===== src/rtl/dmem_arbiter_pkg.sv =====
// Shared types and constants for the data-memory arbiter.
package dmem_arbiter_pkg;

  localparam int unsigned DEF_AW = 8;
  localparam int unsigned DEF_DW = 8;

  localparam logic OWN_CPU = 1'b0;
  localparam logic OWN_DBG = 1'b1;

  typedef enum logic [1:0] {
    IDLE,
    ISSUE,
    WAIT,
    RESP
  } state_e;

endpackage


===== src/rtl/dmem_arbiter.sv =====
// Round-robin arbiter sharing the single-port data memory between the CPU
// load/store path and the debug/loader port; one request/ack per access.
module dmem_arbiter
  import dmem_arbiter_pkg::*;
#(
  parameter int unsigned AW       = DEF_AW,
  parameter int unsigned DW       = DEF_DW,
  parameter int unsigned READ_LAT = 1
) (
  input  logic          clk,
  input  logic          rst_n,
  input  logic          cpu_req,
  input  logic          cpu_we,
  input  logic [AW-1:0] cpu_addr,
  input  logic [DW-1:0] cpu_wdata,
  output logic          cpu_ack,
  output logic [DW-1:0] cpu_rdata,
  input  logic          dbg_req,
  input  logic          dbg_we,
  input  logic [AW-1:0] dbg_addr,
  input  logic [DW-1:0] dbg_wdata,
  output logic          dbg_ack,
  output logic [DW-1:0] dbg_rdata,
  output logic          mem_en,
  output logic          mem_we,
  output logic [AW-1:0] mem_addr,
  output logic [DW-1:0] mem_wdata,
  input  logic [DW-1:0] mem_rdata,
  output logic          busy,
  output logic          owner
);

  localparam int unsigned CW = (READ_LAT > 1) ? $clog2(READ_LAT) : 1;

  state_e        state_q, state_d;
  logic          ptr_q, ptr_d;
  logic          owner_q, owner_d;
  logic          we_q, we_d;
  logic [CW-1:0] cnt_q, cnt_d;
  logic          mem_en_q, mem_en_d;
  logic          mem_we_q, mem_we_d;
  logic [AW-1:0] mem_addr_q, mem_addr_d;
  logic [DW-1:0] mem_wdata_q, mem_wdata_d;
  logic          cpu_ack_q, cpu_ack_d;
  logic          dbg_ack_q, dbg_ack_d;
  logic [DW-1:0] cpu_rdata_q, cpu_rdata_d;
  logic [DW-1:0] dbg_rdata_q, dbg_rdata_d;
  logic          busy_q, busy_d;
  logic          win;

  always_comb begin
    state_d     = state_q;
    ptr_d       = ptr_q;
    owner_d     = owner_q;
    we_d        = we_q;
    cnt_d       = cnt_q;
    mem_en_d    = 1'b0;
    mem_we_d    = 1'b0;
    mem_addr_d  = mem_addr_q;
    mem_wdata_d = mem_wdata_q;
    cpu_ack_d   = 1'b0;
    dbg_ack_d   = 1'b0;
    cpu_rdata_d = cpu_rdata_q;
    dbg_rdata_d = dbg_rdata_q;
    busy_d      = busy_q;
    // On a tie the port not granted last wins; ptr holds the last grant.
    win         = (cpu_req && dbg_req) ? ~ptr_q : dbg_req;

    unique case (state_q)
      IDLE: begin
        if (cpu_req || dbg_req) begin
          state_d     = ISSUE;
          owner_d     = win;
          ptr_d       = win;
          we_d        = win ? dbg_we : cpu_we;
          mem_en_d    = 1'b1;
          mem_we_d    = win ? dbg_we : cpu_we;
          mem_addr_d  = win ? dbg_addr : cpu_addr;
          mem_wdata_d = win ? dbg_wdata : cpu_wdata;
          busy_d      = 1'b1;
        end
      end
      ISSUE: begin
        if (we_q) begin
          state_d   = RESP;
          cpu_ack_d = (owner_q == OWN_CPU);
          dbg_ack_d = (owner_q == OWN_DBG);
        end else begin
          state_d = WAIT;
          cnt_d   = CW'(READ_LAT - 1);
        end
      end
      WAIT: begin
        if (cnt_q == '0) begin
          state_d   = RESP;
          cpu_ack_d = (owner_q == OWN_CPU);
          dbg_ack_d = (owner_q == OWN_DBG);
          if (owner_q == OWN_CPU) cpu_rdata_d = mem_rdata;
          else                    dbg_rdata_d = mem_rdata;
        end else begin
          cnt_d = cnt_q - CW'(1);
        end
      end
      RESP: begin
        state_d = IDLE;
        busy_d  = 1'b0;
      end
    endcase
  end

  always_ff @(posedge clk or negedge rst_n) begin
    if (!rst_n) begin
      state_q     <= IDLE;
      ptr_q       <= OWN_DBG;
      owner_q     <= OWN_CPU;
      we_q        <= 1'b0;
      cnt_q       <= '0;
      mem_en_q    <= 1'b0;
      mem_we_q    <= 1'b0;
      mem_addr_q  <= '0;
      mem_wdata_q <= '0;
      cpu_ack_q   <= 1'b0;
      dbg_ack_q   <= 1'b0;
      cpu_rdata_q <= '0;
      dbg_rdata_q <= '0;
      busy_q      <= 1'b0;
    end else begin
      state_q     <= state_d;
      ptr_q       <= ptr_d;
      owner_q     <= owner_d;
      we_q        <= we_d;
      cnt_q       <= cnt_d;
      mem_en_q    <= mem_en_d;
      mem_we_q    <= mem_we_d;
      mem_addr_q  <= mem_addr_d;
      mem_wdata_q <= mem_wdata_d;
      cpu_ack_q   <= cpu_ack_d;
      dbg_ack_q   <= dbg_ack_d;
      cpu_rdata_q <= cpu_rdata_d;
      dbg_rdata_q <= dbg_rdata_d;
      busy_q      <= busy_d;
    end
  end

  assign cpu_ack   = cpu_ack_q;
  assign dbg_ack   = dbg_ack_q;
  assign cpu_rdata = cpu_rdata_q;
  assign dbg_rdata = dbg_rdata_q;
  assign mem_en    = mem_en_q;
  assign mem_we    = mem_we_q;
  assign mem_addr  = mem_addr_q;
  assign mem_wdata = mem_wdata_q;
  assign busy      = busy_q;
  assign owner     = owner_q;

endmodule


===== config.mk =====
export PLATFORM = ihp-sg13g2
export DESIGN_NAME = dmem_arbiter
export DESIGN_NICKNAME = d
export VERILOG_FILES = /design/src/rtl/dmem_arbiter_pkg.sv /design/src/rtl/dmem_arbiter.sv
export SDC_FILE = /design/constraint.sdc
export NUM_CORES = 1
export LEC_CHECK = 0
export BUFFER_PORTS_ARGS = -buffer_cell sg13g2_buf_4
export CORE_ASPECT_RATIO = 1.75
export CORE_UTILIZATION = 45
export DETAILED_ROUTE_END_ITERATION = 8
export GPL_TIMING_DRIVEN = 0
export PLACE_DENSITY = 0.75
export SYNTH_ARGS = -nofsm -noshare
export SYNTH_HDL_FRONTEND = slang
export SYNTH_SLANG_ARGS = --single-unit

===== constraint.sdc =====
create_clock -name clk -period 2.26 [get_ports clk]
set_input_delay 0.113 -clock clk [delete_from_list [all_inputs] [get_ports clk]]
set_output_delay 0.113 -clock clk [all_outputs]
set_load 0.1 [all_outputs]

# Word level (Yosys, flattened, before mapping)
# Cells that the tools add are included.
[word_totals]
reg_bits = 43
inputBits = 46
out_inout_bits = 38
wordCells = 58
[op_classes]
add_sub_neg = 1
eq_ne = 6
muxes = 23
bitwise = 3
reduce_logical = 11
[ops]
columns = ["cell", "n"]
rows = [
  ["$mux 8", 2],
  ["$mux 1", 14],
  ["$pmux 1 s2", 4],
  ["$pmux 2 s4", 1],
  ["$reduce_and 2->1", 4],
  ["$ne 2x2->1 const B", 3],
  ["$reduce_and 3->1", 2],
  ["$eq 2x2->1 const B", 2],
  ["$mux 2", 2],
  ["$reduce_bool 2->1", 2],
  ["$not 1->1", 3],
  ["$eq 2x1->1 const B", 1],
  ["$logic_not 2->1", 1],
  ["$logic_and 1x1->1", 1],
  ["$logic_or 1x1->1", 1],
  ["$sub 1x1->1 const B", 1],
]

# Logic depth before layout (Yosys ltp)
# Gate-level depths: netlist (run 1).
[logic_depth]
word_depth = 5
mapped_depth = 5
ltp_nobuf = 3

# Least setup slack after synthesis (run 1)
# OpenSTA, ideal clock, no wires.
[synth_path]
path_type = "register to register"
startpoint = "register owner_q, in the netlist owner"
endpoint = "register cpu_rdata_q[0], in the netlist cpu_rdata[0]"
setup_time_ns = 0.120
t_arrival_ns = 0.905
t_required_ns = 2.140
slack_ns = 1.235
path_stages_with_launch = 5
n_path_buf = 1
synth_period_minus_slack_ns = 1.025
path_cell_list = "dfrbpq_1 > inv_1 > and2_1 > buf_8 > mux2_1"
[synth_between]
elab_chain_len = 2
[synth_rtl]
columns = ["item", "line_no", "source"]
rows = [
  ["start, declared", "dmem_arbiter.sv:37", "logic owner_q, owner_d;"],
  ["start signal, assigned", "dmem_arbiter.sv:130", "owner_q <= owner_d;"],
  ["$not 1->1 (no line)", "-", ""],
  ["$reduce_and 3->1 (no line)", "-", ""],
  ["end signal, assigned", "dmem_arbiter.sv:139", "cpu_rdata_q <= cpu_rdata_d;"],
  ["end, declared", "dmem_arbiter.sv:46", "logic [DW-1:0] cpu_rdata_q, cpu_rdata_d;"],
]
# No other way between the ends.
# A chain may end at the register's enable or synchronous reset.

# Worst setup path in the final report (run 1)
[layout_path]
startpoint = "register state_q[0]"
endpoint = "register mem_wdata_q[2], in the netlist mem_wdata[2]"
[layout_between]
elab_chain_len = 2
[layout_rtl]
columns = ["item", "line_no", "source"]
rows = [
  ["start, declared", "dmem_arbiter.sv:35", "state_e state_q, state_d;"],
  ["start signal, assigned", "dmem_arbiter.sv:128", "state_q <= state_d;"],
  ["$logic_not 2->1", "dmem_arbiter.sv:69", "unique case (state_q)"],
  ["$reduce_and 2->1 (no line)", "-", ""],
  ["end signal, assigned", "dmem_arbiter.sv:136", "mem_wdata_q <= mem_wdata_d;"],
  ["end, declared", "dmem_arbiter.sv:43", "logic [DW-1:0] mem_wdata_q, mem_wdata_d;"],
]
# No other way between the ends.

==> impl_metrics.py, run 1 <==
metrics = {
    "synth": {
        "synthTopCellsByCount": "42 x dfrbpq_1, 34 x nand4_1, 19 x nand3_1, 19 x o21ai_1, 16 x mux2_1",
        "yosys.area.top_type": "dfrbpq_1",
        "synth_top_area_share_pct": 58.85,
        "syn_nets": 212,
        "synth-seq-cells": 42,
        "synthesis.area_um2": 3496,
        "ys_types": 24,
        "syn_inst": 166,
        "synth_area_leaders": "dfrbpq_1 59%, nand4_1 11%, mux2_1 8.3%, nand3_1 4.9%, o21ai_1 4.9%",
        "ys_seq_area_share_pct": 58.85,
        "ys_warn_count": 1,
        "synth_most_common_cell": "dfrbpq_1",
        "synth_flop_cell": "dfrbpq_1",
        "avgSynthCellArea_um2": 21.06,
    },
    "clock_network": {
        "cts_tree": "done",
        "cts_resized": 0,
        "cts_setup_buffers": 0,
        "cts.sink_count": 42,
        "cts.htree.levels": 3,
        "cts_buffers": 9,
        "clock_latency_ns": 0.23,
        "clkTransAtPathRegs_ns": 0.05,
        "root_buffer": "buf_4",
        "clockBufferDepth": 2,
        "ctsHoldBuffers": 0,
    },
    "critical_path": {
        "worst_ep_arrival_time_ns": 1.42,
        "slowest_delay_ns": 0.27,
        "startpoint_type": "register",
        "end_kind": "register",
        "worst-path-max-fanout": 8,
        "cp-startpoint": "state_q[0]",
        "critPathKind": "register to register",
        "path_buf_inv": 4,
        "crit_family": "buffers and inverters",
        "rr_startpoint": "state_q[0]",
        "crit_path_top_delay_cell": "dfrbpq_1",
        "cp_cell_sequence": "or2_1, buf_4, buf_1, buf_4, buf_1, o21ai_1, nand3_1",
        "worstPathRequired_ns": 2.37,
    },
    "floorplanning": {
        "die-area_um2": 15410,
        "design.core.area_um2": 7512,
        "die_h_um": 151.6,
        "rows": 30,
        "io_pins": 84,
        "taps": 0,
        "die_w_um": 101.6,
        "start_util_pct": 46.55,
    },
    "cells_and_area": {
        "n_antenna_cell": 0,
        "nets": 329,
        "final_cell_count_no_fill": 287,
        "final_area_um2": 5031,
        "fin_util_pct": 66.98,
        "drive_above_1_share_pct": 38.68,
        "syn_to_final_growth_pct": 43.90,
    },
    "placed_design": {
        "port_buffers": 83,
        "dp.cells": 272,
        "place_ws_ns": 0.8828,
        "dp_hpwl_um": 7269,
        "place.gp.congestion": 0.5906,
        "place_area_um2": 4868,
    },
    "power": {
        "pwr-share-comb_pct": 51.9,
        "total_power_mw": 4.088,
        "seqPwrFrac_pct": 40.1,
        "power_density_nw_per_um2": 812.5,
        "p_switching_mw": 1.777,
        "power.leakage_nw": 195.5,
        "swShare_pct": 43.47,
        "clock_power_share_pct": 8.0,
        "vdd_drop_max_mv": 8.092,
        "p_int_mw": 2.311,
    },
    "grt": {
        "grt-ovfl-total": 0,
        "first_global_vias": 1870,
        "grt_max_degree": 9,
        "antenna_found_initial": 0,
        "grt_usage_pct": 8.351,
        "grt_pass1_wl_um": 13600,
    },
    "sta": {
        "fin_hold_ws_ns": 0.06277,
        "max_clock_freq_mhz": 763.3,
        "period_minus_slack_ns": 1.310,
        "drv_fanout": 0,
        "setup_slack_ns": 0.9499,
        "fin_worst_skew_ns": 0.008557,
        "fin_crit_sh_pct": 57.97,
        "slew_headroom_pct": 90.91,
        "setup_violations": 0,
        "tns_ns": 0,
        "rsz0062_at_grt": "false",
        "tightest_slew_ns": 0.2279,
        "slew_viol_final": 0,
        "hold_viol": 0,
    },
    "drt": {
        "wl_metal4_um": 607,
        "drt_iter0_drc": 119,
        "antenna_left": 0,
        "drcViolationCount": 0,
        "finalWirelength_um": 8695,
        "wl_metal2_um": 4199,
        "top_layer": "Metal4",
        "vias": 1768,
        "routedWlPerCell_um": 30.30,
        "dr_wl_metal3_um": 3888,
        "first_pass_iters": 4,
        "viasPerCell": 6.160,
    },
    "outcome": {
        "status": "finished clean",
    },
    "run": {
        "max-cap-violations": 0,
    },
    "min_path": {
        "hold_start": "dbg_wdata[7]",
        "hold_path_class": "input port to register",
    },
}
tightest hold or removal path: stages:
cell and delay, ns:
buf_4 0.06, nand4_1 0.04, nand3_1 0.05
cells in the final DEF (no fill, tap or decap):
cell and instances:
a21oi_1 1, buf_8 3, nand2_2 2, a21o_1 1, o21ai_1 19, inv_1 8, buf_4 96, xor2_1 1
a22oi_1 1, mux2_1 16, dfrbpq_1 42, and2_1 1, buf_2 5, buf_1 25, nand2b_1 2, nand2_1 2
or2_1 1, nand3_1 19, nand4_1 34, nor2b_1 1, nor2_1 2, nor2b_2 1, buf_16 1, nor2_2 3
power groups by stage:
stage,logic [mW],registers (mW),clock network (mW)
after floorplan,0.474,2.68,0
after global placement,2.08,1.65,0
after detailed placement,2.14,1.66,0
after CTS,2.14,1.65,0.332
after global routing,2.22,1.67,0.361
final,2.12,1.64,0.325
per-layer routing:
metal / vias to the layer above / track usage [%]
Metal5: - / 0
Metal1: 902 / -
Metal4: 0 / 0.5006
Metal3: 71 / 12.17
Metal2: 795 / 22.12
logic make-up after synthesis:
logic type | after synthesis | share of synthesized area [%]
XOR/XNOR | 1 | 0.4152
flip-flops | 42 | 58.85
buffers and inverters | 17 | 7.006
AND/OR/NAND/NOR | 68 | 19.56
AO/OA/AOI/OAI | 22 | 5.863
multiplexers | 16 | 8.303
flip-flops by register name, summed over array words and instances (netlist names):
name and cells:
cpu_rdata 8, dbg_rdata 8, mem_addr 8, mem_wdata 8, state_q 2, busy 1, cpu_ack 1, dbg_ack 1
mem_en 1, mem_we 1, owner 1, ptr_q 1, we_q 1
worst paths after layout:
check / to / slack (ns) / depth (start not counted)
worst max register to register: mem_wdata[2] / 0.95 / 7
max in group asynchronous: dbg_rdata[2] / 1.65 / 3
worst max-delay path: mem_wdata[2] / 0.95 / 7
min in group asynchronous: state_q[0] / 0.18 / 2
worst min-delay path: mem_wdata[7] / 0.06 / 3
worst min register to register: cpu_ack / 0.30 / 1
area by class of cell:
class / count / area, µm²
inverter: 2 / 10.89
buffer: 15 / 234.1
fill: 369 / 2480
multi-input combinational: 107 / 1194
clock buffer: 9 / 130.6
timing repair buffer: 106 / 1372
sequential: 42 / 2058
clock inverter: 6 / 32.66
(Power assumes the default switching activity.)
==> run 2, diff against run 1 <==
Settings changed: CORE_UTILIZATION 45 to 44, PLACE_DENSITY 0.75 to 0.77.
Clock period 2.26 ns to 1.1 ns, I/O delays scaled along.
==> run 2 against run 1 <==
Effect of this change: die area grew 1.6%; total power grew 110%; highest routed layer unchanged; fmax grew 27%; count of clock-buffer cells in the layout is the same; non-clock buffer count grew 8; hold slack lost 0.046 ns; clock skew shrank 0.0036 ns; combinational power grew 110%; flip-flop and latch count is the same; clock power grew 110%; routed wire length shrank 1.6%; register-to-register slack lost 0.88 ns.
==> impl_metrics.py, run 2 (synthesis results as in run 1) <==
metrics = {
    "drt": {
        "drcViolationCount": 0,
        "antenna_left": 0,
        "viasPerCell": 6.119,
        "finalWirelength_um": 8558,
        "routedWlPerCell_um": 29.01,
        "vias": 1805,
        "drt_iter0_drc": 149,
        "first_pass_iters": 4,
    },
    "cells_and_area": {
        "most-common-layout-cells": "100 x buf_4, 40 x dfrbpq_1, 34 x nand4_1, 21 x buf_1",
        "final_common_cell": "buf_4",
        "n_antenna_cell": 0,
        "syn_to_final_growth_pct": 48.16,
        "final_area_um2": 5180,
        "fin_util_pct": 68.47,
        "drive_above_1_share_pct": 41.02,
        "final_cell_count_no_fill": 295,
        "nets": 337,
    },
    "sta": {
        "tightest_slew_ns": 0.2345,
        "setup_slack_ns": 0.06648,
        "period_minus_slack_ns": 1.034,
        "hold_viol": 0,
        "slew_headroom_pct": 90.65,
        "max_clock_freq_mhz": 967.6,
        "fin_crit_sh_pct": 93.96,
        "drv_fanout": 0,
        "setup_violations": 0,
        "rsz0062_at_grt": "false",
        "fin_worst_skew_ns": 0.004912,
        "slew_viol_final": 0,
    },
    "run": {
        "max-cap-violations": 0,
    },
    "clock_network": {
        "cts_tree": "done",
        "cts_buffers": 9,
        "clkTransAtPathRegs_ns": 0.05,
        "cts.sink_count": 42,
        "root_buffer": "buf_4",
        "cts.htree.levels": 3,
        "clockBufferDepth": 2,
        "clock_latency_ns": 0.22,
    },
    "grt": {
        "grt-ovfl-total": 0,
        "grt_pass1_wl_um": 12870,
        "antenna_found_initial": 0,
        "grt_max_degree": 9,
        "first_global_vias": 1801,
        "grt_usage_pct": 7.917,
    },
    "critical_path": {
        "worst-path-max-fanout": 8,
        "slowest_delay_ns": 0.20,
        "startpoint_type": "register",
        "end_kind": "register",
        "rr_worst_depth": 6,
        "crit_path_top_delay_cell": "dfrbpq_1",
        "r2r_end": "mem_addr[5]",
        "crit_family": "buffers and inverters",
        "path_buf_inv": 3,
        "crit_top_cell": "buf_2",
        "reg2reg_slack_ns": 0.07,
        "critPathKind": "register to register",
        "worstPathRequired_ns": 1.20,
        "worst_ep_arrival_time_ns": 1.14,
        "rr_startpoint": "ptr_q",
        "cp_cell_sequence": "nand2_2, buf_1, buf_2, buf_2, nand4_1, nand3_1",
    },
    "power": {
        "total_power_mw": 8.504,
        "power.leakage_nw": 194.6,
        "vdd_drop_max_mv": 14.37,
        "power_density_nw_per_um2": 1642,
    },
    "floorplanning": {
        "start_util_pct": 46.21,
        "taps": 0,
        "die_h_um": 152.9,
        "die-area_um2": 15660,
        "rows": 30,
        "die_w_um": 102.4,
        "design.core.area_um2": 7566,
        "io_pins": 84,
    },
    "outcome": {
        "status": "finished clean",
    },
    "min_path": {
        "whs_path_depth": 3,
        "holdPathEnd": "mem_wdata[5]",
        "hold_path_class": "input port to register",
        "hold_start": "dbg_wdata[5]",
    },
    "placed_design": {
        "place_ws_ns": -0.1877,
        "place_area_um2": 4868,
        "dp_hpwl_um": 6962,
        "place.gp.congestion": 0.5318,
        "port_buffers": 83,
        "dp.cells": 272,
    },
}
## run 2: timing repair
action,in CTS,in global routing
hold endpoints to repair,0,5
endpoints found under the setup margin,11,11
hold buffers,0,4
setup buffers,0,4
pin swaps,0,1
resized for setup,8,7
## run 2: worst register-to-register path: cells and delay by family (launching register included)
family / cells / stage delay, ns
simple gates: 3 / 0.26
flops: 1 / 0.20
buf+inv: 3 / 0.45
## run 2: how the worst max path moves through the flow
stage | start | endpoint | slack, ns | cells after the start
4_1_cts | state_q[0] | mem_wdata[2] | 0.007 | 7
5_1_grt | state_q[1] | mem_wdata[2] | 0.005 | 7
2_1_floorplan | owner | cpu_rdata[0] | 0.08 | 4
6_report | ptr_q | mem_addr[5] | 0.07 | 6
3_5_place_dp | cpu_req | mem_wdata[2] | -0.19 | 9
3_3_place_gp | state_q[1] | cpu_rdata[2] | 0.20 | 4
## run 2: per-stage QoR
step	TNS, ns	hold WS [ns]
after floorplan	0	0.1520
after global placement	0	0.2393
after detailed placement	-1.749	0.2438
after CTS	0	0.002349
after global routing	0	0.0001195
final	0	0.01631
## run 2: area by class of cell
| class | count | area [µm²] |
|---|---|---|
| fill | 362 | 2386 |
| sequential | 42 | 2061 |
| timing repair buffer | 114 | 1502 |
| multi-input combinational | 107 | 1194 |
| buffer | 15 | 248.6 |
| clock buffer | 9 | 130.6 |
| clock inverter | 6 | 32.66 |
| inverter | 2 | 10.89 |
## run 2: metal layers
metal   GRT usage, %  vias to the layer above  wire, µm
Metal4        0.1242                        0       560
Metal3         10.82                       74      3401
Metal2         22.30                      817      4596
Metal5             0                        -         0
Metal1             -                      914         -
## run 2: report_power, final
part	internal [mW]	total [mW]	switching, mW
Sequential	3.08	3.34	0.254
Clock	0.317	0.669	0.352
Combinational	1.45	4.50	3.04
Total	4.85	8.50	3.65
